`src/rtl/clk_div_multi.sv`:
```
// clk_div_multi: multi-channel clock-enable and divided-clock generator.
// Every channel divides the system clock by a runtime ratio with a runtime
// starting phase. All channels realign together on RST or SYNC, and LOCKED
// reports that the outputs have run undisturbed for LOCK_DLY edges.
module clk_div_multi #(
  parameter int CHANNELS  = 4,
  parameter int CNT_WIDTH = 8,
  parameter int LOCK_DLY  = 16
) (
  input  logic                            CLK,
  input  logic                            RST,
  input  logic [CHANNELS*CNT_WIDTH-1:0]   DIV,
  input  logic [CHANNELS*CNT_WIDTH-1:0]   PHASE,
  input  logic [CHANNELS-1:0]             EN,
  input  logic                            SYNC,
  output logic [CHANNELS-1:0]             CE,
  output logic [CHANNELS-1:0]             CLK_OUT,
  output logic                            LOCKED
);

  localparam logic [CNT_WIDTH-1:0] CNT_ONE  = CNT_WIDTH'(1);
  localparam logic [CNT_WIDTH:0]   WIDE_ONE = (CNT_WIDTH+1)'(1);
  localparam logic [15:0]          LOCK_MAX = 16'(LOCK_DLY);

  // RST and SYNC behave identically: both reload every channel.
  logic load;
  assign load = RST | SYNC;

  for (genvar i = 0; i < CHANNELS; i++) begin : g_chan
    logic [CNT_WIDTH-1:0] div_in;
    logic [CNT_WIDTH-1:0] phase_in;
    logic [CNT_WIDTH-1:0] period_load;
    logic [CNT_WIDTH-1:0] phase_load;
    logic [CNT_WIDTH-1:0] period;
    logic [CNT_WIDTH-1:0] last;
    logic [CNT_WIDTH-1:0] cnt;
    logic [CNT_WIDTH-1:0] cnt_next;
    logic [CNT_WIDTH:0]   high_len;
    logic                 ce_q;
    logic                 clk_out_q;

    assign div_in   = DIV[i*CNT_WIDTH +: CNT_WIDTH];
    assign phase_in = PHASE[i*CNT_WIDTH +: CNT_WIDTH];

    // Clamp the loaded ratio to at least 1 and the phase into the period;
    // derive the wrapped counter and the ceil(P/2) high length one bit wider.
    always_comb begin
      period_load = (div_in == '0) ? CNT_ONE : div_in;
      phase_load  = (phase_in > (period_load - CNT_ONE)) ? (period_load - CNT_ONE) : phase_in;
      last        = period - CNT_ONE;
      cnt_next    = (cnt == last) ? '0 : (cnt + CNT_ONE);
      high_len    = ({1'b0, period} + WIDE_ONE) >> 1;
    end

    // Channel state: reload on a load edge, otherwise free-run the counter
    // and register the gated strobe and square wave from the next count.
    always_ff @(posedge CLK) begin
      if (load) begin
        period    <= period_load;
        cnt       <= phase_load;
        ce_q      <= 1'b0;
        clk_out_q <= 1'b0;
      end else begin
        cnt       <= cnt_next;
        ce_q      <= EN[i] && (cnt_next == last);
        clk_out_q <= EN[i] && ({1'b0, cnt_next} < high_len);
      end
    end

    assign CE[i]      = ce_q;
    assign CLK_OUT[i] = clk_out_q;
  end

  logic [15:0] lock_cnt;
  logic [15:0] lock_next;

  // Saturating count of non-load edges since the last load.
  always_comb begin
    lock_next = (lock_cnt == LOCK_MAX) ? LOCK_MAX : (lock_cnt + 16'd1);
  end

  // Lock tracker: cleared by any load, raised once the count saturates.
  always_ff @(posedge CLK) begin
    if (load) begin
      lock_cnt <= '0;
      LOCKED   <= 1'b0;
    end else begin
      lock_cnt <= lock_next;
      LOCKED   <= (lock_next == LOCK_MAX);
    end
  end

endmodule
```
`config.mk`:
```
export PLATFORM = ihp-sg13g2
export DESIGN_NAME = clk_div_multi
export DESIGN_NICKNAME = d
export VERILOG_FILES = /design/src/rtl/clk_div_multi.sv
export SDC_FILE = /design/constraint.sdc
export NUM_CORES = 1
export LEC_CHECK = 0
export BUFFER_PORTS_ARGS = -buffer_cell sg13g2_buf_4
export CORE_UTILIZATION = 57
export CTS_CLUSTER_DIAMETER = 120
export DETAILED_ROUTE_END_ITERATION = 10
export PLACE_DENSITY = 0.82
export SYNTH_ARGS = -nofsm -noshare
export SYNTH_HDL_FRONTEND = slang
export SYNTH_SLANG_ARGS = --single-unit
```
`constraint.sdc`:
```
create_clock -name CLK -period 3.35 [get_ports CLK]
set_input_delay 0.5025 -clock CLK [delete_from_list [all_inputs] [get_ports CLK]]
set_output_delay 0.5025 -clock CLK [all_outputs]
set_load 0.005 [all_outputs]
```
; Yosys cells after proc, flatten, opt, wreduce, memory -nomap -nowiden
; Cells that the tools add are included.
[op_classes]
n_eq_ne = 10
bitwise_logic = 1
n_div = 0
n_reduce_logical = 12
n_lt_le_gt_ge = 8
mux = 17
n_mul = 0
n_addsub = 17
shifts = 0
[op_table]
columns = cell, n
row1 = 8-bit 2-to-1 mux, 16
row2 = 8-bit equality test, 8
row3 = 8-bit by 1-bit subtractor with 8-bit output (second input constant), 8
row4 = 8-bit by 1-bit adder with 9-bit output (second input constant), 4
row5 = 8-bit by 1-bit adder with 8-bit output (second input constant), 4
row6 = 16-bit by 5-bit equality test with 1-bit output (second input constant), 2
row7 = 8-bit greater-than comparator, 4
row8 = 8-bit zero test, 4
row9 = 8-bit less-than comparator, 4
row10 = 16-bit by 1-bit adder with 16-bit output (second input constant), 1
row11 = 16-bit 2-to-1 mux, 1
row12 = 1-bit logical AND, 8
row13 = 1-bit OR, 1
[word_totals]
reg_bits = 89
mem_bits_ro = 0
latchBits = 0
input_bits = 71
output_inout_bits = 9
wordCells = 83
n_memories = 0
mem_bits_rw = 0

; Logic depth before layout (Yosys ltp)
; Gate-level depths: netlist of the first run.
[depth]
depth_word = 6
mapped_depth = 13
depth_no_buf = 9

; Least setup slack after synthesis of the first run
; Ideal clock, no wire load.
[synth_path]
kind = in2reg
from = input DIV[10]
to = register g_chan[1].cnt[4]
setup_time_ns = 0.122
setup_slack_ns = 1.120
path_stages = 12
required_ns = 3.228
t_arrival_ns = 2.108
cell_sequence = buf_16 or4_1 buf_4 nor4_2 xnor2_1 a22oi_1 a221oi_1 a21oi_2 o21ai_1 buf_4 mux2_1 mux2_1
[synth_via]
elab_chain_len = 6
[synth_rtl]
columns = element, line
row1 = start: declaration, 12  ; input logic [CHANNELS*CNT_WIDTH-1:0] DIV,
row2 = 8-bit zero test, 48  ; period_load = (div_in == '0) ? CNT_ONE : div_in;
row3 = 8-bit 2-to-1 mux *, 48
row4 = 8-bit by 1-bit subtractor with 8-bit output *, 49  ; phase_load = (phase_in > (period_load - CNT_ONE)) ? (period_load - CNT_ONE) : phase_in;
row5 = 8-bit greater-than comparator, 49
row6 = 8-bit 2-to-1 mux *, 49
row7 = 8-bit 2-to-1 mux *, 58  ; if (load) begin
row8 = end signal: assignment, 60  ; cnt <= phase_load;
row9 = end signal: assignment, 64  ; cnt <= cnt_next;
row10 = end: declaration, 36  ; logic [CNT_WIDTH-1:0] cnt;
; Mark *: on every way between the ends. The rest lies on a longest branch, timed or not.
; A chain may end at the register's enable or synchronous reset.

; Worst setup path after layout of the first run
[layout_path]
from = input DIV[10]
to = register g_chan[1].cnt[5]
; Same word-level chain as after synthesis.

==> results of run 1 <==
-- final cells by class --
type / instances / area (um^2) / share of cell area [%]
inverters: 70 / 383 / 2.07
flip-flops and latches: 89 / 4360 / 23.6
tie cells: 89 / 646 / 3.50
multi-input cells: 1051 / 10700 / 57.9
clock inverters: 7 / 38.1 / 0.206
repair buffers: 142 / 1600 / 8.69
clock buffers: 17 / 749 / 4.06
-- placed cells by master, fill, tap and decap left out --
cell / Yosys / layout
a21o_1: 19 / 19
nand3b_1: 15 / 15
and2_1: 34 / 34
nor2b_1: 34 / 34
inv_2: 1 / 1
nand2b_1: 23 / 23
nand4_1: 22 / 22
xor2_1: 33 / 33
nor2_2: 1 / 1
or4_1: 8 / 8
nand3_1: 61 / 61
or2_1: 26 / 26
nor2_1: 121 / 121
buf_4: 7 / 79
o21ai_1: 153 / 153
nand2_1: 133 / 133
buf_16: 1 / 16
a22oi_1: 29 / 29
nor4_2: 6 / 6
nor3_1: 44 / 44
and3_1: 10 / 10
a21oi_2: 1 / 1
dfrbpq_1: 89 / 89
buf_8: 5 / 1
or3_1: 14 / 14
tiehi: 1 / 89
and4_1: 15 / 15
a21oi_1: 97 / 97
inv_1: 69 / 76
or4_2: 1 / 1
xnor2_1: 62 / 62
buf_1: 109 / 63
mux2_1: 42 / 42
a221oi_1: 28 / 28
nor4_1: 18 / 18
nor3_2: 1 / 1
-- tightest hold or removal path, stage by stage (launching register included) --
cell	delay [ns]
dfrbpq_1	0.19
xnor2_1	0.08
nor2_1	0.03
-- registers in the layout, indices dropped and copies added, names as in the netlist --
signal,cells
lock_cnt,16
g_chan.period,32
g_chan.clk_out_q,4
g_chan.ce_q,4
LOCKED,1
g_chan.cnt,32
-- power breakdown --
part           internal (mW)  switching, mW  total (mW)
logic                  0.420          0.540       0.960
registers               1.54         0.0884        1.63
clock network          0.721          0.340        1.06
-- worst max path at each step --
stage,slack (ns),end,start
6_report,1.02,g_chan[1].cnt[5],DIV[10]
5_1_grt,0.88,g_chan[2].ce_q,g_chan[2].period[1]
4_1_cts,1.06,g_chan[1].cnt[5],DIV[10]
3_5_place_dp,0.73,g_chan[1].cnt[5],DIV[10]
3_3_place_gp,0.82,g_chan[1].cnt[2],DIV[10]
2_1_floorplan,1.12,g_chan[1].cnt[4],DIV[10]
-- cell usage after synthesis, types with 12 or more instances --
cell      instances
buf_2            12
nor4_1           18
nand3b_1         15
o21ai_1         153
or2_1            26
nor2_1          121
xnor2_1          62
mux2_1           42
nand2b_1         23
and4_1           15
nor2b_1          34
nand4_1          22
a21o_1           19
inv_1            69
or3_1            14
a221oi_1         28
buf_1           109
nor3_1           44
xor2_1           33
a22oi_1          29
and2_1           34
dfrbpq_1         89
a21oi_1          97
nand3_1          61
nand2_1         133
-- layer usage --
layer   vias to the layer above  global-route usage [%]
Metal5                        -                       0
Metal4                        2                   0.263
Metal3                      347                    15.2
Metal2                     4226                    27.2
Metal1                     4841                       -
-- cell families after synthesis --
| kind of cell | share of synthesized area [%] |
|---|---|
| flops | 26.3 |
| other cells | 0.0437 |
| mux | 4.59 |
| buf+inv | 9.33 |
| compound gates | 19.6 |
| xor+xnor | 8.31 |
| simple gates | 31.9 |
-- per-stage QoR --
stage	total power [mW]	instances	hold WS (ns)
floorplan	2.37	1433	0.284
global placement	2.55	1441	0.318
detailed placement	2.58	1441	0.327
CTS	3.66	1465	0.336
global route	3.83	1465	0.338
finish	3.65	1465	0.334
==> impl_metrics.json, run 1 <==
{
  "yosys.area.top_type": "dfrbpq_1",
  "drt-total-wl_mm": 32.7,
  "ys_seq_area_share_pct": 26.3,
  "cts.reportedPaths.clkPinSlew_ns": 0.03,
  "postCtsSetupRepairBufs": 0,
  "power_density_mw_per_mm2": 198,
  "ys_seq_elements": 89,
  "dr_wl_metal4_mm": 1.78,
  "max_stage_delay_ns": 0.37,
  "start_util_pct": 58.7,
  "skew_ns": 0.00676,
  "slew_headroom_pct": 82.7,
  "drcViolationCount": 0,
  "grt_pass1_vias": 8924,
  "drive_gt1_share_pct": 7.30,
  "drv_fanout": 1,
  "drt-initial-drc-count": 610,
  "path_buf_inv": 1,
  "place_area_mm2": 0.0177,
  "leakage_nw": 709,
  "worstRegToRegCells": 11,
  "syn_area_mm2": 0.0166,
  "die_area_mm2": 0.0423,
  "htree_levels": 4,
  "violations": "fanout limit",
  "clk_latency_ns": 0.30,
  "synth_cell_type_count": 37,
  "hold_violations": 0,
  "vias": 9416,
  "ys.flop_type": "dfrbpq_1",
  "root_buffer": "buf_8",
  "setup_tns_ns": 0,
  "slowest_stage": "o21ai_1",
  "hpwlAfterDp_mm": 26.5,
  "die_h_um": 206,
  "dr_wl_metal3_mm": 13.7,
  "max_freq_mhz": 430,
  "final_core_utilization_pct": 65.3,
  "globalRouteTotalUtil_pct": 10.3,
  "cts_tree": "built",
  "grt_pass1_wl_mm": 53.2,
  "max_cap_violations": 0,
  "vias_per_cell": 6.43,
  "arrival_ns": 2.51,
  "r2r_setup_slack_ns": 1.08,
  "dp_slack_ns": 0.732,
  "worstPathCellList": "buf_4 -> or4_1 -> nor4_2 -> xnor2_1 -> a22oi_1 -> a221oi_1 -> a21oi_2 -> o21ai_1 -> mux2_1 -> a21o_1",
  "synth.avg_cell_area_um2": 12.3,
  "syn_inst": 1345,
  "start_kind": "input port",
  "rows": 44,
  "reg2reg_from": "g_chan[3].period[1]",
  "synth_area_leaders": "dfrbpq_1 (26%), o21ai_1 (8.4%), nand2_1 (5.8%), xnor2_1 (5.4%), a21oi_1 (5.3%)",
  "clockBufferDepth": 2,
  "hp-class": "reg2reg",
  "holdPathEnd": "lock_cnt[6]",
  "status": "finished, violations left",
  "antenna_found_initial": 0,
  "fin_area_mm2": 0.0185,
  "wl_per_cell_um": 22.4,
  "post-route-period-util_pct": 69.4,
  "fin_nets": 1531,
  "core-area_mm2": 0.0283,
  "numCtsBuffers": 17,
  "dr.pass1.iters": 5,
  "r2r_end": "g_chan[3].ce_q",
  "fillers": 1496,
  "hold_start": "lock_cnt[6]",
  "fp.dieW_um": 206,
  "synth_top_area_share_pct": 26.3,
  "io-pin-count": 80,
  "hold_path_depth": 2,
  "slew_violations": 0,
  "end_kind": "flip-flop",
  "worstMarginPinSlew_ns": 0.433,
  "fin_ws_ns": 1.02,
  "globalRoute.totalOverflow": 0,
  "area_growth_pct": 11.2,
  "critPathMaxFanout": 7,
  "diodes": 0,
  "dr.max_layer_used": "Metal5",
  "setup-violations-final": 0,
  "crit_required_ns": 3.54,
  "cts_resized": 0,
  "grt_max_degree": 17,
  "vdd_ir_drop_max_v": 0.00433,
  "crit_type": "in2reg",
  "antenna_left": 0,
  "fin_crit_ns": 2.33,
  "numPortBuffers": 79,
  "place.gp.congestion": 0.535,
  "ctsHoldBuffers": 0,
  "cts.sinks": 89,
  "tap_cells": 0,
  "cp.depth": 10,
  "wl_metal2_mm": 17.3,
  "rsz0062_at_grt": "no",
  "yosys_warnings": 1,
  "cp_top_family": "compound AO/OA/AOI/OAI gates"
}
Note: power is estimated with default switching activity, not from simulation.
==> run 2, diff against run 1 <==
- ABC_AREA: not set -> 1
- CORE_UTILIZATION: 57 -> 55
- PLACE_DENSITY: 0.82 -> 0.84
- clock period: 3.35 -> 2.1 ns (I/O delays scaled with it)
==> run 2 against run 1 <==
The flow still finishes with violations (fanout limit). Clock power up 58%. Largest cell class unchanged. Via count down 24%. Sequential power up 56%. Non-clock buffer count decreased by 18.
==> impl_metrics.json, run 2 <==
{
  "status": "finished, violations left",
  "violations": "fanout limit",
  "seqPwrFrac_pct": 47.1,
  "setup-violations-final": 0,
  "diodes": 0,
  "cp.depth": 13,
  "ys.flop_type": "dfrbpq_1",
  "multi_input_area_mm2": 0.00774,
  "leakage_nw": 551,
  "post-route-period-util_pct": 94.3,
  "reg_top3": "g_chan.cnt x32, g_chan.period x32, lock_cnt x16",
  "layout_common_cells": "nand2_1 (214), inv_1 (168), nor2_1 (128), xnor2_1 (93), nand3_1 (92)",
  "fin_nets": 1378,
  "fin_crit_ns": 1.98,
  "critPathMaxFanout": 5,
  "path_buf_inv": 1,
  "yosysMostFrequentCell": "nand2_1",
  "core-area_mm2": 0.0234,
  "cp_top_family": "simple AND/OR/NAND/NOR gates",
  "clk_latency_ns": 0.32,
  "root_buffer": "buf_8",
  "hpwlAfterDp_mm": 20.3,
  "ys_seq_area_share_pct": 32.7,
  "fin_ws_ns": 0.119,
  "clockBufferDepth": 2,
  "globalRoute.totalOverflow": 0,
  "p_sw_mw": 1.30,
  "fp.dieW_um": 191,
  "dr.pass1.iters": 4,
  "crit_type": "reg2reg",
  "drcViolationCount": 0,
  "skew_ns": 0.0269,
  "worstRegToRegCells": 13,
  "hold_violations": 0,
  "ff_latch_area_mm2": 0.00436,
  "hp-class": "in2reg",
  "grt_max_degree": 17,
  "layout_commonest_cell": "nand2_1",
  "numCtsBuffers": 17,
  "syn_inst": 1118,
  "area_growth_pct": 19.1,
  "vdd_ir_drop_max_v": 0.0144,
  "start_util_pct": 56.9,
  "antenna_left": 0,
  "grt_pass1_wl_mm": 41.1,
  "vias_per_cell": 5.44,
  "place.gp.congestion": 0.517,
  "synth_xor_area_share_pct": 13.1,
  "hold_path_depth": 3,
  "ys_seq_elements": 89,
  "grt_pass1_vias": 7119,
  "rows": 40,
  "slowest_stage": "nand4_1",
  "drv_fanout": 1,
  "arrival_ns": 2.14,
  "htree_levels": 4,
  "synthMuxAreaShare_pct": 0.136,
  "cts.sinks": 89,
  "crit_required_ns": 2.26,
  "ctsHoldBuffers": 0,
  "die_h_um": 191,
  "synth_compound_area_share_pct": 9.55,
  "yosys.area.top_type": "dfrbpq_1",
  "fin_area_mm2": 0.0159,
  "fillers": 1250,
  "synth.avg_cell_area_um2": 11.9,
  "drive_gt1_share_pct": 10.4,
  "tap_cells": 0,
  "synth_area_leaders": "dfrbpq_1 (33%), nand2_1 (12%), xnor2_1 (10%), nor2_1 (7.0%), inv_1 (6.6%)",
  "r2r_setup_slack_ns": 0.12,
  "end_kind": "flip-flop",
  "max_stage_delay_ns": 0.23,
  "drt-total-wl_mm": 25.0,
  "netlist_top_cells_count": "nand2_1 (214), inv_1 (161), nor2_1 (128), xnor2_1 (93), nand3_1 (92)",
  "power_density_mw_per_mm2": 339,
  "cts_tree": "built",
  "io-pin-count": 80,
  "clockPowerShare_pct": 31.2,
  "slew_violations": 0,
  "slew_headroom_pct": 90.6,
  "die_area_mm2": 0.0364,
  "syn_area_mm2": 0.0133,
  "drt-initial-drc-count": 487,
  "yosys.area_share.simple_pct": 35.2,
  "start_kind": "flip-flop",
  "wl_per_cell_um": 19.0,
  "synth_top_area_share_pct": 32.7,
  "vias": 7131,
  "place_area_mm2": 0.0150,
  "numPortBuffers": 79,
  "pwr-share-comb_pct": 21.7,
  "worstPathCellList": "nor2_2 -> nand4_1 -> nor2_1 -> nand2_1 -> xnor2_1 -> xnor2_1 -> nand3_1 -> buf_4 -> nand2_1 -> nor2_1 -> a21oi_1 -> nand4_1 -> nor4_1",
  "synth_comb_area_leader": "simple AND/OR/NAND/NOR gates",
  "antenna_found_initial": 0,
  "yosys_warnings": 1,
  "dp_slack_ns": -0.0148,
  "cts.reportedPaths.clkPinSlew_ns": 0.03,
  "p_int_mw": 4.09,
  "max_freq_mhz": 505,
  "worstMarginPinSlew_ns": 0.236,
  "globalRouteTotalUtil_pct": 9.47,
  "synth_cell_type_count": 32,
  "max_cap_violations": 0,
  "sw_frac_of_total_pct": 24.2
}
==> run 2: cell count changes after synthesis, sizes merged, moves of 25 or more <==
| cell | before | now |
|---|---|---|
| inv | 70 | 161 |
| mux2 | 42 | 1 |
| and2 | 34 | 7 |
| a221oi | 28 | 1 |
| buf | 134 | 42 |
| o21ai | 153 | 61 |
| nand3 | 61 | 92 |
| nor3 | 45 | 19 |
| a21oi | 98 | 45 |
| or2 | 26 | 1 |
| nand2 | 133 | 229 |
| xnor2 | 62 | 93 |
==> run 2: logic make-up (layout without fill, tap and decap cells) <==
group | after synthesis | after routing
simple gates | 570 | 570
buf+inv | 203 | 309
compound gates | 134 | 134
xor+xnor | 120 | 120
flops | 89 | 89
other cells | 1 | 89
mux | 1 | 1
==> run 2: final timing paths <==
kind	start	end
worst min-delay path	PHASE[7]	g_chan[0].cnt[7]
worst max-delay path	g_chan[2].period[0]	g_chan[2].ce_q
worst min register to register	g_chan[1].period[1]	g_chan[1].period[1]
worst max register to register	g_chan[2].period[0]	g_chan[2].ce_q
==> run 2: stage by stage <==
stage | setup TNS (ns) | instances | power (mW) | hold WS, ns | util [%]
2_1_floorplan | 0 | 1206 | 3.40 | 0.278 | -
3_3_place_gp | -0.0302 | 1279 | 3.67 | 0.308 | 64.1
3_5_place_dp | -0.0362 | 1279 | 3.69 | 0.319 | 64.1
4_1_cts | 0 | 1303 | 5.40 | 0.176 | 67.5
5_1_grt | -0.0192 | 1312 | 5.65 | 0.128 | 67.8
6_report | 0 | 1312 | 5.39 | 0.182 | 67.8
==> run 2: final cells by class <==
cell class / instances / share of cell area, %
Tie cell: 89 / 4.06
Sequential cell: 89 / 27.4
Clock inverter: 7 / 0.240
Timing Repair Buffer: 124 / 9.39
Clock buffer: 17 / 4.71
Inverter: 161 / 5.51
Multi-Input combinational cell: 825 / 48.7
==> run 2: power by group through the flow <==
stage                     Clock (mW)  Sequential [mW]  Combinational [mW]
after floorplan                    0             2.52               0.876
after global placement             0             2.55                1.11
after detailed placement           0             2.56                1.13
after CTS                       1.72             2.54                1.15
after global routing            1.79             2.55                1.31
final                           1.68             2.54                1.17
==> run 2: what timing repair did <==
action,4_1_cts,5_1_grt
setup buffers,0,9
resized for setup,0,2
setup endpoints to repair,0,7
==> run 2: worst reg2reg max path: cells and delay by family (launching register included) <==
kind	cells	stage delay, ns
compound gates	1	0.08
flops	1	0.21
xor+xnor	2	0.29
buf+inv	1	0.12
simple gates	9	1.15
==> run 2: metal layers <==
metal	vias to the layer above	wire (um)	global-route usage [%]	part of all wire, %
Metal1	3890	-	-	-
Metal2	3054	12600	22.8	50
Metal3	185	11600	15.7	46
Metal4	2	785	0.0735	3.1
Metal5	-	7	0	0.028
==> run 3, diff against run 2 <==
- BUFFER_PORTS_ARGS: -buffer_cell sg13g2_buf_4 -> -buffer_cell sg13g2_buf_2
- MAX_ROUTING_LAYER: not set -> Metal4
==> run 3 against run 2 <==
The run still ends with fanout limit unresolved. Maximum frequency increased by 0.95%. Routed wire length grew 0.46%. Non-clock buffer count up 2. Clock skew is 0.021 ns lower. Final cell count grew 0.15%. Worst setup slack improved by 0.019 ns. Final area shrank 2.5%. Sequential power is essentially flat. Power is 0.56% lower. Flip-flop and latch count unchanged. Register-to-register slack improved by 0.02 ns. Largest power group unchanged.
==> impl_metrics.json, run 3 (same netlist as run 2, synthesis figures left out) <==
{
  "setup-violations-final": 0,
  "worstRegToRegCells": 18,
  "crit_required_ns": 2.27,
  "post-route-period-util_pct": 93.4,
  "drcViolationCount": 0,
  "fp.dieW_um": 191,
  "cp_common_cell": "nand2_1",
  "fin_nets": 1380,
  "vdd_ir_drop_max_v": 0.0130,
  "grt_pass1_vias": 7169,
  "start_kind": "flip-flop",
  "setup_tns_ns": 0,
  "leakage_nw": 571,
  "clockBufferDepth": 2,
  "dp_slack_ns": 0.0534,
  "cts.sinks": 89,
  "worstPathCellList": "nor2_2 -> nand4_1 -> buf_4 -> nor2_2 -> nand2_1 -> xnor2_1 -> xnor2_1 -> nand3_1 -> buf_2 -> nand2_1 -> inv_2 -> nor2_1 -> a21oi_1 -> nand2_1 -> nand2_1 -> nand2_1 -> nand2_1 -> a21oi_1",
  "root_buffer": "buf_8",
  "clk_latency_ns": 0.30,
  "numPortBuffers": 79,
  "max_stage_delay_ns": 0.20,
  "critPathMaxFanout": 5,
  "htree_levels": 4,
  "place_area_mm2": 0.0146,
  "io-pin-count": 80,
  "wl_per_cell_um": 19.1,
  "violations": "fanout limit",
  "die_h_um": 191,
  "total_power_mw": 5.36,
  "globalRouteTotalUtil_pct": 13.1,
  "reg_top3": "g_chan.cnt x32, g_chan.period x32, lock_cnt x16",
  "diodes": 0,
  "layout_common_cells": "nand2_1 (213), inv_1 (167), nor2_1 (128), xnor2_1 (93), nand3_1 (92)",
  "arrival_ns": 2.13,
  "max_cap_violations": 0,
  "hold_violations": 0,
  "fillers": 1269,
  "crit_type": "reg2reg",
  "status": "finished, violations left",
  "tap_cells": 0,
  "fin_crit_ns": 1.96,
  "max_freq_mhz": 510,
  "rows": 40,
  "grt_max_degree": 17,
  "layout_commonest_cell": "nand2_1",
  "slew_violations": 0,
  "vias": 7095,
  "antenna_found_initial": 0,
  "instances_no_fill": 1314,
  "vias_per_cell": 5.40,
  "start_util_pct": 56.9,
  "cts_tree": "built",
  "area_growth_pct": 16.2,
  "slew_headroom_pct": 90.9,
  "skew_ns": 0.00552,
  "worstMarginPinSlew_ns": 0.228,
  "core-area_mm2": 0.0234,
  "grt_pass1_wl_mm": 41.4,
  "fin_area_mm2": 0.0155,
  "drt-total-wl_mm": 25.1,
  "place.gp.congestion": 0.649,
  "numCtsBuffers": 17,
  "rsz0062_at_grt": "yes",
  "placedCellCount": 1280,
  "end_kind": "flip-flop",
  "antenna_left": 0,
  "dr.pass1.iters": 5,
  "cts.reportedPaths.clkPinSlew_ns": 0.03,
  "slowest_stage": "dfrbpq_2",
  "drive_gt1_share_pct": 11.0,
  "drv_fanout": 1,
  "drt-initial-drc-count": 415,
  "hp-class": "in2reg",
  "power_density_mw_per_mm2": 346,
  "die_area_mm2": 0.0364,
  "hold_path_depth": 3,
  "hpwlAfterDp_mm": 20.7,
  "globalRoute.totalOverflow": 0,
  "fin_ws_ns": 0.138
}
-- run 3: cell count changes in the layout (fill, tap and decap cells not counted) --
cell | previous run | this run
buf_4 | 81 | 3
buf_2 | 3 | 83
dfrbpq_2 | 0 | 3
dfrbpq_1 | 89 | 86
nand2_1 | 214 | 213
inv_2 | 0 | 1
nand2_2 | 15 | 16
inv_1 | 168 | 167
-- run 3: critical path, delay by kind of cell, from the launching register on --
family	cells	cell delay [ns]
and+or+nand+nor	11	0.96
buffers and inverters	3	0.30
AOI/OAI and AO/OA	2	0.12
DFF	1	0.20
xor gates and xnor gates	2	0.27
-- run 3: final cells by class --
type	instances	area (um^2)	share of cell area [%]
clock buffer	17	749	4.83
tie	89	646	4.17
sequential	89	4370	28.2
clock inverter	7	38.1	0.246
multi-input combinational	825	7740	49.9
timing repair buffer	126	1090	7.01
inverter	161	878	5.66
-- run 3: path summary, 6_finish.rpt --
check        slack, ns                   to           startpoint
max               0.14  g_chan[3].clk_out_q  g_chan[3].period[0]
min reg2reg       0.30  g_chan[0].period[6]  g_chan[0].period[6]
max reg2reg       0.14  g_chan[3].clk_out_q  g_chan[3].period[0]
min               0.21  g_chan[2].period[7]              DIV[23]
-- run 3: per-stage QoR --
step / util, % / hold slack (ns)
floorplan: - / 0.278
global placement: 62.3 / 0.296
detailed placement: 62.3 / 0.301
CTS: 65.7 / 0.194
global route: 66.1 / 0.196
finish: 66.1 / 0.214
-- run 3: metal layers --
metal	vias to the layer above	part of all wire, %	wire, um	global-route usage [%]
Metal1	3885	-	-	-
Metal2	3046	51	12800	22.7
Metal4	0	3.4	841	0.196
Metal5	-	0	0	-
Metal3	164	46	11500	15.6
-- run 3: where the power goes --
group / switching, mW / internal, mW
Clock: 0.539 / 1.15
Combinational: 0.675 / 0.457
Sequential: 0.0910 / 2.45
-- run 3: timing repair --
item	4_1_cts	5_1_grt
setup endpoints to repair	0	9
gates resized for setup	0	8
endpoints found under the hold margin	0	0
setup buffers	0	10
hold buffers	0	0
